File: src/rtl/div_i4_o4_seq_pkg.sv
// div_pkg: shared FSM state type and width limit for the sequential divider
package div_pkg;
  typedef enum logic [1:0] {IDLE, CALC, DONE} state_t;
  localparam int MAX_WIDTH = 8;
  localparam int CNT_W = $clog2(MAX_WIDTH + 1);
endpackage

File: src/rtl/div_i4_o4_seq_if.sv
// div_i4_o4_seq_if: operand/result handshake bundle for the sequential divider
interface div_i4_o4_seq_if #(parameter int WIDTH = 2);
  logic in_valid, in_ready, out_valid, out_ready, dbz, chk_err;
  logic [WIDTH-1:0] dividend, divisor, quotient, remainder;
  modport master(output in_valid, dividend, divisor, out_ready,
                 input in_ready, out_valid, quotient, remainder, dbz, chk_err);
  modport slave(input in_valid, dividend, divisor, out_ready,
                output in_ready, out_valid, quotient, remainder, dbz, chk_err);
endinterface

File: src/rtl/div_i4_o4_seq_check.sv
// div_check: combinational consistency check of a finished division
module div_check #(parameter int WIDTH = 2) (
  input  logic [WIDTH-1:0] dividend_i,
  input  logic [WIDTH-1:0] divisor_i,
  input  logic [WIDTH-1:0] quotient_i,
  input  logic [WIDTH-1:0] remainder_i,
  output logic             err_o
);
  logic [2*WIDTH-1:0] recon;
  always_comb begin
    recon = (2*WIDTH)'(quotient_i) * (2*WIDTH)'(divisor_i) + (2*WIDTH)'(remainder_i);
    err_o = (recon != (2*WIDTH)'(dividend_i)) || (remainder_i >= divisor_i);
  end
endmodule

File: src/rtl/div_i4_o4_seq.sv
// div_i4_o4_seq: restoring divider, one quotient bit per cycle; DIV_SELF_CHECK_EN adds a result check
module div_i4_o4_seq import div_pkg::*; #(parameter int WIDTH = 2) (
  input logic clk,
  input logic rst_n,
  div_i4_o4_seq_if.slave bus
);
  state_t             state_q, state_d;
  logic [WIDTH-1:0]   rem_q, rem_d, quo_q, quo_d, dvs_q, dvs_d;
  logic [CNT_W-1:0]   cnt_q, cnt_d;
  logic               dbz_q, dbz_d;
  logic [WIDTH:0]     sh;
  logic               ge, zero;
  // next state: capture in IDLE, shift-subtract in CALC, release on out_ready in DONE
  always_comb begin
    state_d = state_q;
    rem_d = rem_q;
    quo_d = quo_q;
    dvs_d = dvs_q;
    cnt_d = cnt_q;
    dbz_d = dbz_q;
    zero = bus.divisor == '0;
    sh = {rem_q, quo_q[WIDTH-1]};
    ge = sh >= {1'b0, dvs_q};
    if (state_q == IDLE && bus.in_valid) begin
      dvs_d = bus.divisor;
      dbz_d = zero;
      rem_d = zero ? bus.dividend : '0;
      quo_d = zero ? '1 : bus.dividend;
      cnt_d = CNT_W'(WIDTH - 1);
      state_d = zero ? DONE : CALC;
    end else if (state_q == CALC) begin
      rem_d = WIDTH'(ge ? sh - {1'b0, dvs_q} : sh);
      quo_d = {quo_q[WIDTH-2:0], ge};
      cnt_d = cnt_q - 1'b1;
      state_d = cnt_q == '0 ? DONE : CALC;
    end else if (state_q == DONE && bus.out_ready) begin
      state_d = IDLE;
    end
  end
  // state and datapath registers
  always_ff @(posedge clk or negedge rst_n) begin
    if (!rst_n) begin
      state_q <= IDLE;
      rem_q <= '0;
      quo_q <= '0;
      dvs_q <= '0;
      cnt_q <= '0;
      dbz_q <= 1'b0;
    end else begin
      state_q <= state_d;
      rem_q <= rem_d;
      quo_q <= quo_d;
      dvs_q <= dvs_d;
      cnt_q <= cnt_d;
      dbz_q <= dbz_d;
    end
  end
  assign bus.in_ready  = state_q == IDLE;
  assign bus.out_valid = state_q == DONE;
  assign bus.quotient  = bus.out_valid ? quo_q : '0;
  assign bus.remainder = bus.out_valid ? rem_q : '0;
  assign bus.dbz       = bus.out_valid & dbz_q;
`ifdef DIV_SELF_CHECK_EN
  logic [WIDTH-1:0] dvd_q;
  logic             err;
  // original dividend kept for the reconstruction check
  always_ff @(posedge clk or negedge rst_n) begin
    if (!rst_n) dvd_q <= '0;
    else if (state_q == IDLE && bus.in_valid) dvd_q <= bus.dividend;
  end
  div_check #(.WIDTH(WIDTH)) u_check (
    .dividend_i(dvd_q), .divisor_i(dvs_q), .quotient_i(quo_q), .remainder_i(rem_q), .err_o(err)
  );
  assign bus.chk_err = bus.out_valid & ~dbz_q & err;
`else
  assign bus.chk_err = 1'b0;
`endif
endmodule
File: src/flat_wrapper.sv
// flat-port wrapper written by rule: the top's interface ports become plain ports
module div_i4_o4_seq_flat import div_pkg::*;
#(parameter int WIDTH = 2)
  (clk, rst_n, bus_in_valid, bus_dividend, bus_divisor, bus_out_ready, bus_in_ready, bus_out_valid, bus_quotient, bus_remainder, bus_dbz, bus_chk_err);
  div_i4_o4_seq_if #(.WIDTH(WIDTH)) bus_i ();
  input logic clk;
  input logic rst_n;
  input wire logic [$bits(bus_i.in_valid)-1:0] bus_in_valid;
  input wire logic [$bits(bus_i.dividend)-1:0] bus_dividend;
  input wire logic [$bits(bus_i.divisor)-1:0] bus_divisor;
  input wire logic [$bits(bus_i.out_ready)-1:0] bus_out_ready;
  output wire logic [$bits(bus_i.in_ready)-1:0] bus_in_ready;
  output wire logic [$bits(bus_i.out_valid)-1:0] bus_out_valid;
  output wire logic [$bits(bus_i.quotient)-1:0] bus_quotient;
  output wire logic [$bits(bus_i.remainder)-1:0] bus_remainder;
  output wire logic [$bits(bus_i.dbz)-1:0] bus_dbz;
  output wire logic [$bits(bus_i.chk_err)-1:0] bus_chk_err;
  assign bus_i.in_valid = bus_in_valid;
  assign bus_i.dividend = bus_dividend;
  assign bus_i.divisor = bus_divisor;
  assign bus_i.out_ready = bus_out_ready;
  assign bus_in_ready = bus_i.in_ready;
  assign bus_out_valid = bus_i.out_valid;
  assign bus_quotient = bus_i.quotient;
  assign bus_remainder = bus_i.remainder;
  assign bus_dbz = bus_i.dbz;
  assign bus_chk_err = bus_i.chk_err;
  div_i4_o4_seq #(.WIDTH(WIDTH)) u_core (.clk(clk), .rst_n(rst_n), .bus(bus_i));
endmodule
File: config.mk
export PLATFORM = ihp-sg13g2
export DESIGN_NAME = div_i4_o4_seq_flat
export DESIGN_NICKNAME = d
export VERILOG_FILES = /design/src/rtl/div_i4_o4_seq_pkg.sv /design/src/rtl/div_i4_o4_seq_if.sv /design/src/rtl/div_i4_o4_seq_check.sv /design/src/rtl/div_i4_o4_seq.sv /design/src/flat_wrapper.sv
export SDC_FILE = /design/constraint.sdc
export NUM_CORES = 1
export LEC_CHECK = 0
export BUFFER_PORTS_ARGS = -buffer_cell sg13g2_buf_4
export CORE_AREA = 22 22 86 89
export DETAILED_ROUTE_END_ITERATION = 16
export DIE_AREA = 0 0 108 111
export PLACE_DENSITY = 0.6
export SETUP_SLACK_MARGIN = 0.15
export SYNTH_ARGS = -nofsm -noshare
export SYNTH_HDL_FRONTEND = slang
export SYNTH_HIERARCHICAL = 1
export SYNTH_SLANG_ARGS = --single-unit
File: constraint.sdc
create_clock -name clk -period 1.12 [get_ports clk]
set_input_delay 0.112 -clock clk [delete_from_list [all_inputs] [get_ports clk]]
set_output_delay 0.112 -clock clk [all_outputs]
set_load 0.05 [all_outputs]
==> run metrics, run 1 <==
nets@finish=113; Setup-failing EPs final=0; Residual DRC=0; Placer Congestion=0.491; Synth Warn #=4; Max Cap Viol=0; worst-path fanout max=7; Net Sw Frac=32.9%; register area share after synthesis=42.9%; detailed placer's ending HPWL=1970 um; Slew @ Worst Pin=221 ps; pins over their fanout limit=0; placed cells=97; Primary FF master, synth=dfrbpq_1; Tot Pwr=0.00222 W; TritonCTS Buffers=3; Setup CP Type=register to primary output; fmax=1.11 GHz; Port Buffers=14; Routed Wire Length=2530 um; die area=12000 sq um; vias in the first global route=699; most frequent cells in the layout=11 x dfrbpq_1, 9 x buf_4, 9 x o21ai_1, 6 x buf_1, 6 x and2_1; n_taps=0; Wirelength per Cell=24.3 um; Reg clk slew, reported paths=70 ps; crit path DAT=790 ps; pin count of the biggest net entering global routing=9; Die X=108 um; # H-tree levels=1; Tcrit/Tclk final=80.2%; Cell Area, Synth=1490 sq um; Post-Synthesis Cells=85; initial antenna violation count=0; I/O Pins=16; mean post-synth cell area=17.5 sq um; class of the worst hold path=primary input to register; Period minus WS final=898 ps; PD cells=1330 nW/um^2; first-pass GRT wire length=4170 um; TritonCTS sink count=13; core area=4100 sq um; Switching Power=0.000729 W; row count=17; ant diodes=0; clock power share=6.8%; Setup TNS=0 ps; sequential share of power=50.4%; Vias/cell=6.17; clk buf depth=2; total gr overflow=0; final cell count without fillers=104; P_int=0.00149 W; max_slew headroom=91.2%; Synth area leader=dfrbpq_1; antenna-violating nets left=0; Max VDD drop=9.00 mV; synthesis-to-layout area growth=12.3%; Worst Skew=2.22 ps; most common cell after layout, fill and taps aside=dfrbpq_1; P_leak=165 nW; global-route usage over all layers=3.15%; RSZ-0062 raised after global routing=yes; Net Count, Synth=93; initial DRC count=63; crit start category=register; DR pass1 iterations=4; Setup crit end kind=primary output; CP Data Required Time=1010 ps; share of layout cells above drive strength 1=29.8%; initial core utilization=36.2%; via count=642; synth unique cells=29; Yosys top cell area share=42.9%; Seq cells post-synth=13; status=finished, final reports clean; smallest hold slack=77.6 ps; final hold viol count=0; CTS tree=done; synth top area cells=dfrbpq_1 43%, buf_16 6.1%, o21ai_1 5.5%, mux2_2 4.0%, and2_1 3.7%; root buffer cell=buf_2; clock latency on the worst-skew pair=170 ps; max-slew violation count=0; Die Y=111 um; Combinational Power Share=42.8%
-- synth_stat cells, drive strengths merged, types with 2 or more instances --
cell,number
nand2,4
nor2b,7
or3,2
a21oi,4
o21ai,9
mux2,4
a221oi,3
nor2,5
nand2b,3
or2,2
buf,5
nor3,3
and2,7
dfrbpq,13
a21o,2
inv,4
a22oi,4
-- cell families (layout without fill, tap and decap cells) --
| group | count (synthesis) | after routing | synth area share [%] |
|---|---|---|---|
| AO/OA/AOI/OAI | 22 | 22 | 15.9 |
| other | 1 | 1 | 0.488 |
| multiplexers | 4 | 4 | 5.25 |
| flip-flops | 13 | 13 | 42.9 |
| AND/OR/NAND/NOR | 35 | 35 | 23.3 |
| buffers and inverters | 9 | 28 | 11.2 |
| XOR/XNOR | 1 | 1 | 0.977 |
-- sequential cells by signal (all words and copies together) (netlist names) --
register	count
u_core/dbz_q	1
u_core/rem_q	2
u_core/cnt_q	4
u_core/quo_q	2
u_core/state_q	2
u_core/dvs_q	2
-- metal layers --
| layer | track usage (%) | vias up | wire length, um |
|---|---|---|---|
| Metal1 | - | 339 | - |
| Metal2 | 8.74 | 291 | 1450 |
| Metal3 | 4.51 | 12 | 1050 |
| Metal4 | 0 | 0 | 23 |
| Metal5 | 0 | - | 0 |
-- area by class of cell --
class                   count  area, sq um
multi-input cells          62          675
flip-flops and latches     13          640
clock inverters             1         5.44
fillers                   250         2430
repair buffers             20          292
tie cells                   1         7.26
clock buffers               3         27.2
inverters                   4         21.8
-- critical path: stages (launching register included) --
cell and delay [ps]:
dfrbpq_2 210, nor2b_2 170, and2_1 140, buf_8 90
-- power groups by stage --
stage | clock, W | sequential (W) | combinational [W]
4_1_cts | 0.000156 | 0.00112 | 0.000892
3_5_place_dp | 0 | 0.00115 | 0.000870
3_3_place_gp | 0 | 0.00114 | 0.000864
6_report | 0.000151 | 0.00112 | 0.000949
5_1_grt | 0.000173 | 0.00115 | 0.00105
2_1_floorplan | 0 | 0.00109 | 0.000860
-- per-stage QoR --
step	setup slack, ps	util [%]	cell area (sq um)
after floorplan	114	-	1490
final	222	40.7	1670
after global routing	149	40.7	1670
after global placement	300	38.3	1570
after CTS	171	39.2	1610
after detailed placement	285	38.3	1570
-- timing repair --
item                                    4_1_cts  5_1_grt
resized for setup                             0        5
setup buffers                                 1        2
pin swaps                                     0        5
endpoints found under the setup margin        5        5
hold buffers                                  0        0
-- worst paths after layout --
check | startpoint | endpoint | slack (ps) | depth (start not counted)
min | bus_out_ready | u_core/state_q[1] | 80 | 2
max | u_core/state_q[1] | bus_remainder[1] | 220 | 3
max reg2reg | u_core/state_q[1] | u_core/dvs_q[1] | 240 | 4
min reg2reg | u_core/cnt_q[3] | u_core/cnt_q[3] | 320 | 2
max in group asynchronous | rst_n | u_core/rem_q[0] | 700 | 2
min in group asynchronous | rst_n | u_core/cnt_q[0] | 130 | 1
No activity file was read; power rests on OpenSTA's default activity.
==> inputs of run 2 (changes only) <==
- PLACE_DENSITY: 0.6 -> 0.62
- clock period: 1.12 -> 0.8 ns (I/O delays scaled with it)
==> run 2 against run 1 <==
The flow now finishes with violations (negative setup slack). Count of clock-buffer cells in the layout unchanged. Design area is 8.8% higher. Register-to-register slack lost 310 ps. First-iteration DRC count grew 16%. Sequential share of layout area down 3.1 points. Clock power rose by 41%. Power up 51%. Largest cell class unchanged. Largest power group is now combinational logic.
==> run metrics, run 2 (synthesized netlist as in run 1, its figures left out) <==
fill count=262; Period minus WS final=868 ps; CTS tree=done; antenna-violating nets left=0; row count=17; RSZ-0062 raised after global routing=yes; vias in the first global route=708; first-pass GRT wire length=4470 um; ant diodes=0; Hold Startpoint=bus_out_ready; global-route usage over all layers=3.42%; Worst Skew=2.53 ps; reg2reg start=u_core/state_q[1]; TritonCTS sink count=13; Max VDD drop=15.7 mV; initial DRC count=73; Wirelength per Cell=23.3 um; clock latency on the worst-skew pair=180 ps; CP Cell Sequence=buf_1 > nor2_2 > and2_2 > mux2_2; max layer used=Metal4; crit path launch=u_core/state_q[1]; max reg flops=4; smallest hold slack=43.9 ps; CP Data Required Time=870 ps; P_leak=154 nW; Setup crit end kind=register; setup ws final=-68.5 ps; Worst R2R Setup Slack=-70 ps; total gr overflow=0; Reg clk slew, reported paths=70 ps; most common cell after layout, fill and taps aside=buf_1; Critical Path Max Stage Delay=210 ps; Register-to-Register Path Depth=4; failing checks=negative setup slack; synthesis-to-layout area growth=22.2%; pin count of the biggest net entering global routing=9; fmax=1.15 GHz; final hold viol count=0; crit start category=register; Worst path depth=4; root buffer cell=buf_2; most frequent cells in the layout=16 x buf_1, 11 x dfrbpq_1, 9 x o21ai_1; max_slew headroom=93.0%; share of layout cells above drive strength 1=35.6%; Largest Register=u_core/cnt_q; # H-tree levels=1; DR pass1 iterations=4; Routed Wire Length=2750 um; Routed Metal2 length=1500 um; DR WL Metal3=1130 um; n_taps=0; Port Buffers=14; Worst path slowest cell=dfrbpq_2; nets@finish=127; detailed placer's ending HPWL=2120 um; max-slew violation count=0; clk buf depth=2; worst-path fanout max=8; Hold EP=u_core/state_q[1]; initial antenna violation count=0; Placer Congestion=0.493; Setup CP Type=register to register; Slew @ Worst Pin=176 ps; FF-to-FF End=u_core/dvs_q[1]; PD cells=1840 nW/um^2; die area=12000 sq um; Setup-failing EPs final=18; Die X=108 um; Bufs and invs on worst path=1; worst hold stages=2; Residual DRC=0; Max Cap Viol=0; pins over their fanout limit=0; core area=4100 sq um; Metal4 WL=123 um; TritonCTS Buffers=3; initial core utilization=36.2%; delay-heaviest family, CP=simple AND/OR/NAND/NOR gates; worst slack, placed=26.7 ps; class of the worst hold path=primary input to register; crit path DAT=940 ps; status=finished with violations; Vias/cell=5.88; via count=694; Die Y=111 um; I/O Pins=16; Tcrit/Tclk final=109%
==> run 2: cell types whose count changed in the layout (fill, tap and decap cells not counted), moves of 2 or more <==
cell	previous run	this run
buf_8	5	7
buf_2	3	7
and2_1	6	1
buf_1	6	16
buf_4	9	7
and2_2	1	6
==> run 2: final cells by class <==
type / count / area (sq um) / share of cell area (%)
flip-flops and latches: 13 / 640 / 35.3
repair buffers: 34 / 419 / 23.1
tie cells: 1 / 7.26 / 0.400
multi-input cells: 62 / 695 / 38.3
inverters: 4 / 21.8 / 1.20
clock buffers: 3 / 27.2 / 1.50
clock inverters: 1 / 5.44 / 0.300
==> run 2: how the worst max path moves through the flow <==
stage	endpoint	slack, ps
CTS	bus_remainder[0]	-90
global placement	u_core/cnt_q[3]	50
floorplan	u_core/dvs_q[1]	-210
detailed placement	u_core/cnt_q[3]	30
global route	bus_quotient[0]	-140
finish	u_core/dvs_q[1]	-70
==> run 2: report_power, final <==
part           switching [W]  internal, W
combinational       0.000802     0.000832
sequential          0.000161      0.00134
clock               0.000134    0.0000792
total                0.00110      0.00225
==> run 2: per-layer routing <==
layer	vias to the layer above	global-route usage [%]
Metal1	367	-
Metal2	309	9.68
Metal3	18	4.53
Metal4	0	0.286
Metal5	-	0
==> run 2: per-stage QoR <==
| step | cell area (sq um) | TNS [ps] | utilization (%) | power [W] | std cells |
|---|---|---|---|---|---|
| 2_1_floorplan | 1500 | -1760 | - | 0.00274 | 85 |
| 3_3_place_gp | 1650 | 0 | 40.1 | 0.00289 | 106 |
| 3_5_place_dp | 1650 | 0 | 40.1 | 0.00292 | 106 |
| 4_1_cts | 1790 | -846 | 43.5 | 0.00332 | 114 |
| 5_1_grt | 1820 | -1870 | 44.3 | 0.00357 | 118 |
| 6_report | 1820 | -799 | 44.3 | 0.00335 | 118 |
==> run 2: worst reg2reg max path, stage delays in order (launching register included) <==
cell      delay [ps]
dfrbpq_2         210
buf_1            100
nor2_2            60
and2_2           180
mux2_2           200
==> run 2: timing repair <==
action	in CTS	in global routing
hold buffers	0	0
gates resized for setup	11	1
endpoints found under the setup margin	20	20
endpoints found under the hold margin	0	0
pin swaps	6	0
setup buffers	4	4
==> inputs of run 3 (changes only) <==
- RECOVER_POWER: default -> 25
==> run 3 against run 2 <==
The run still ends with negative setup slack unresolved. Combinational power barely moved. Sequential share of layout area rose by 0.14 points. Fmax barely moved. Setup slack about the same. Register-to-register slack about the same. Cell count is the same. Via count is 0.14% higher. Die area stayed put. Core utilization is 0.18 points lower. Sequential power barely moved. Critical endpoint unchanged. Largest power group unchanged. Highest routed layer unchanged.
==> run metrics, run 3 (synthesized netlist as in run 1, its figures left out) <==
most common cell after layout, fill and taps aside=buf_1; dpl cell area=1650 sq um; Slew @ Worst Pin=188 ps; DR pass1 iterations=4; area of the multi-input gates=695 sq um; Placer Congestion=0.493; detailed placer's ending HPWL=2120 um; core area=4100 sq um; final hold viol count=0; Setup-failing EPs final=18; first-pass GRT wire length=4470 um; pins over their fanout limit=0; setup ws final=-68.5 ps; via count=695; CP Data Required Time=870 ps; TritonCTS Buffers=3; pin count of the biggest net entering global routing=9; clk buf depth=2; Seq. cell area=640 sq um; initial DRC count=73; antenna-violating nets left=0; hold buffers post-CTS=0; nets@finish=127; Max Cap Viol=0; Residual DRC=0; delay-heaviest family, CP=simple AND/OR/NAND/NOR gates; sequential share of power=44.9%; Worst path slowest cell=dfrbpq_2; post-layout util=44.1%; root buffer cell=buf_2; n_taps=0; PD cells=1850 nW/um^2; Bufs and invs on worst path=1; clock latency on the worst-skew pair=180 ps; Combinational Power Share=48.8%; Critical Path Max Stage Delay=210 ps; Port Buffers=14; RSZ-0062 raised after global routing=yes; Switching Power=0.00110 W; total gr overflow=0; class of the worst hold path=primary input to register; Max VDD drop=15.7 mV; die area=12000 sq um; Die Y=111 um; Tcrit/Tclk final=109%; synthesis-to-layout area growth=21.7%; initial antenna violation count=0; worst-path fanout max=8; ant diodes=0; status=finished with violations; Vias/cell=5.89; smallest hold slack=43.9 ps; global-route usage over all layers=3.42%; row count=17; crit path DAT=940 ps; P_leak=154 nW; max_slew headroom=92.5%; I/O Pins=16; # H-tree levels=1; CP Cell Sequence=buf_1 > nor2_2 > and2_2 > mux2_2; vias in the first global route=708; most frequent cells in the layout=17 x buf_1, 11 x dfrbpq_1, 9 x o21ai_1, 7 x buf_2, 7 x buf_8; worst slack, placed=26.7 ps; share of layout cells above drive strength 1=34.7%; fill count=263; Worst Skew=2.53 ps; crit start category=register; Setup CP Type=register to register; Routed Wire Length=2750 um; CTS tree=done; Largest Register=u_core/cnt_q; fmax=1.15 GHz; final non-filler cell area=1810 sq um; P_int=0.00225 W; Reg clk slew, reported paths=70 ps; Die X=108 um; Period minus WS final=868 ps; failing checks=negative setup slack; max reg flops=4; TritonCTS sink count=13; Setup crit end kind=register; clock power share=6.4%; Wirelength per Cell=23.3 um; Net Sw Frac=32.8%; max-slew violation count=0; Setup TNS=-799 ps; initial core utilization=36.2%
[run 3: changes by cell type in the layout (fill, tap and decap cells not counted)]
| cell | previous run | this run |
|---|---|---|
| buf_4 | 7 | 6 |
| buf_1 | 16 | 17 |
[run 3: path summary, 6_finish.rpt]
check                           slack (ps)  depth (start not counted)               from                end
worst max-delay path                   -70                          4  u_core/state_q[1]    u_core/dvs_q[1]
worst min-delay path                    40                          2      bus_out_ready  u_core/state_q[1]
worst max register to register         -70                          4  u_core/state_q[1]    u_core/dvs_q[1]
worst min register to register         320                          2    u_core/quo_q[0]    u_core/quo_q[0]
max in group asynchronous              390                          2              rst_n    u_core/rem_q[0]
min in group asynchronous              220                          1              rst_n    u_core/cnt_q[1]
[run 3: power by group through the flow]
stage / registers [W] / clock network (W) / logic, W
2_1_floorplan: 0.00153 / 0 / 0.00122
3_3_place_gp: 0.00154 / 0 / 0.00136
3_5_place_dp: 0.00155 / 0 / 0.00138
4_1_cts: 0.00151 / 0.000219 / 0.00158
5_1_grt: 0.00154 / 0.000243 / 0.00178
6_report: 0.00150 / 0.000213 / 0.00163
[run 3: layer usage]
layer / track usage, % / share of wire, % / wire length, um
Metal5: 0 / 0 / 0
Metal4: 0.286 / 4.5 / 123
Metal3: 4.53 / 41 / 1130
Metal2: 9.68 / 55 / 1500
[run 3: layout make-up]
cell class	count	area share (%)
Clock buffer	3	1.50
Clock inverter	1	0.301
Tie cell	1	0.401
Sequential cell	13	35.4
Multi-Input combinational cell	62	38.4
Timing Repair Buffer	34	22.8
Inverter	4	1.20
[run 3: repair_timing]
action | 4_1_cts | 5_1_grt
gates resized for setup | 11 | 1
setup buffers | 4 | 4
pin swaps | 6 | 0
endpoints found under the setup margin | 20 | 20
[run 3: worst register-to-register path, delay by kind of cell, from the launching register on]
kind / cells / stage delay (ps)
simple gates: 2 / 240
flops: 1 / 210
mux: 1 / 200
buf+inv: 1 / 100
[run 3: through the flow]
stage,cells,power (W)
3_5_place_dp,106,0.00292
6_report,118,0.00335
5_1_grt,118,0.00357
4_1_cts,114,0.00332
3_3_place_gp,106,0.00289
2_1_floorplan,85,0.00274
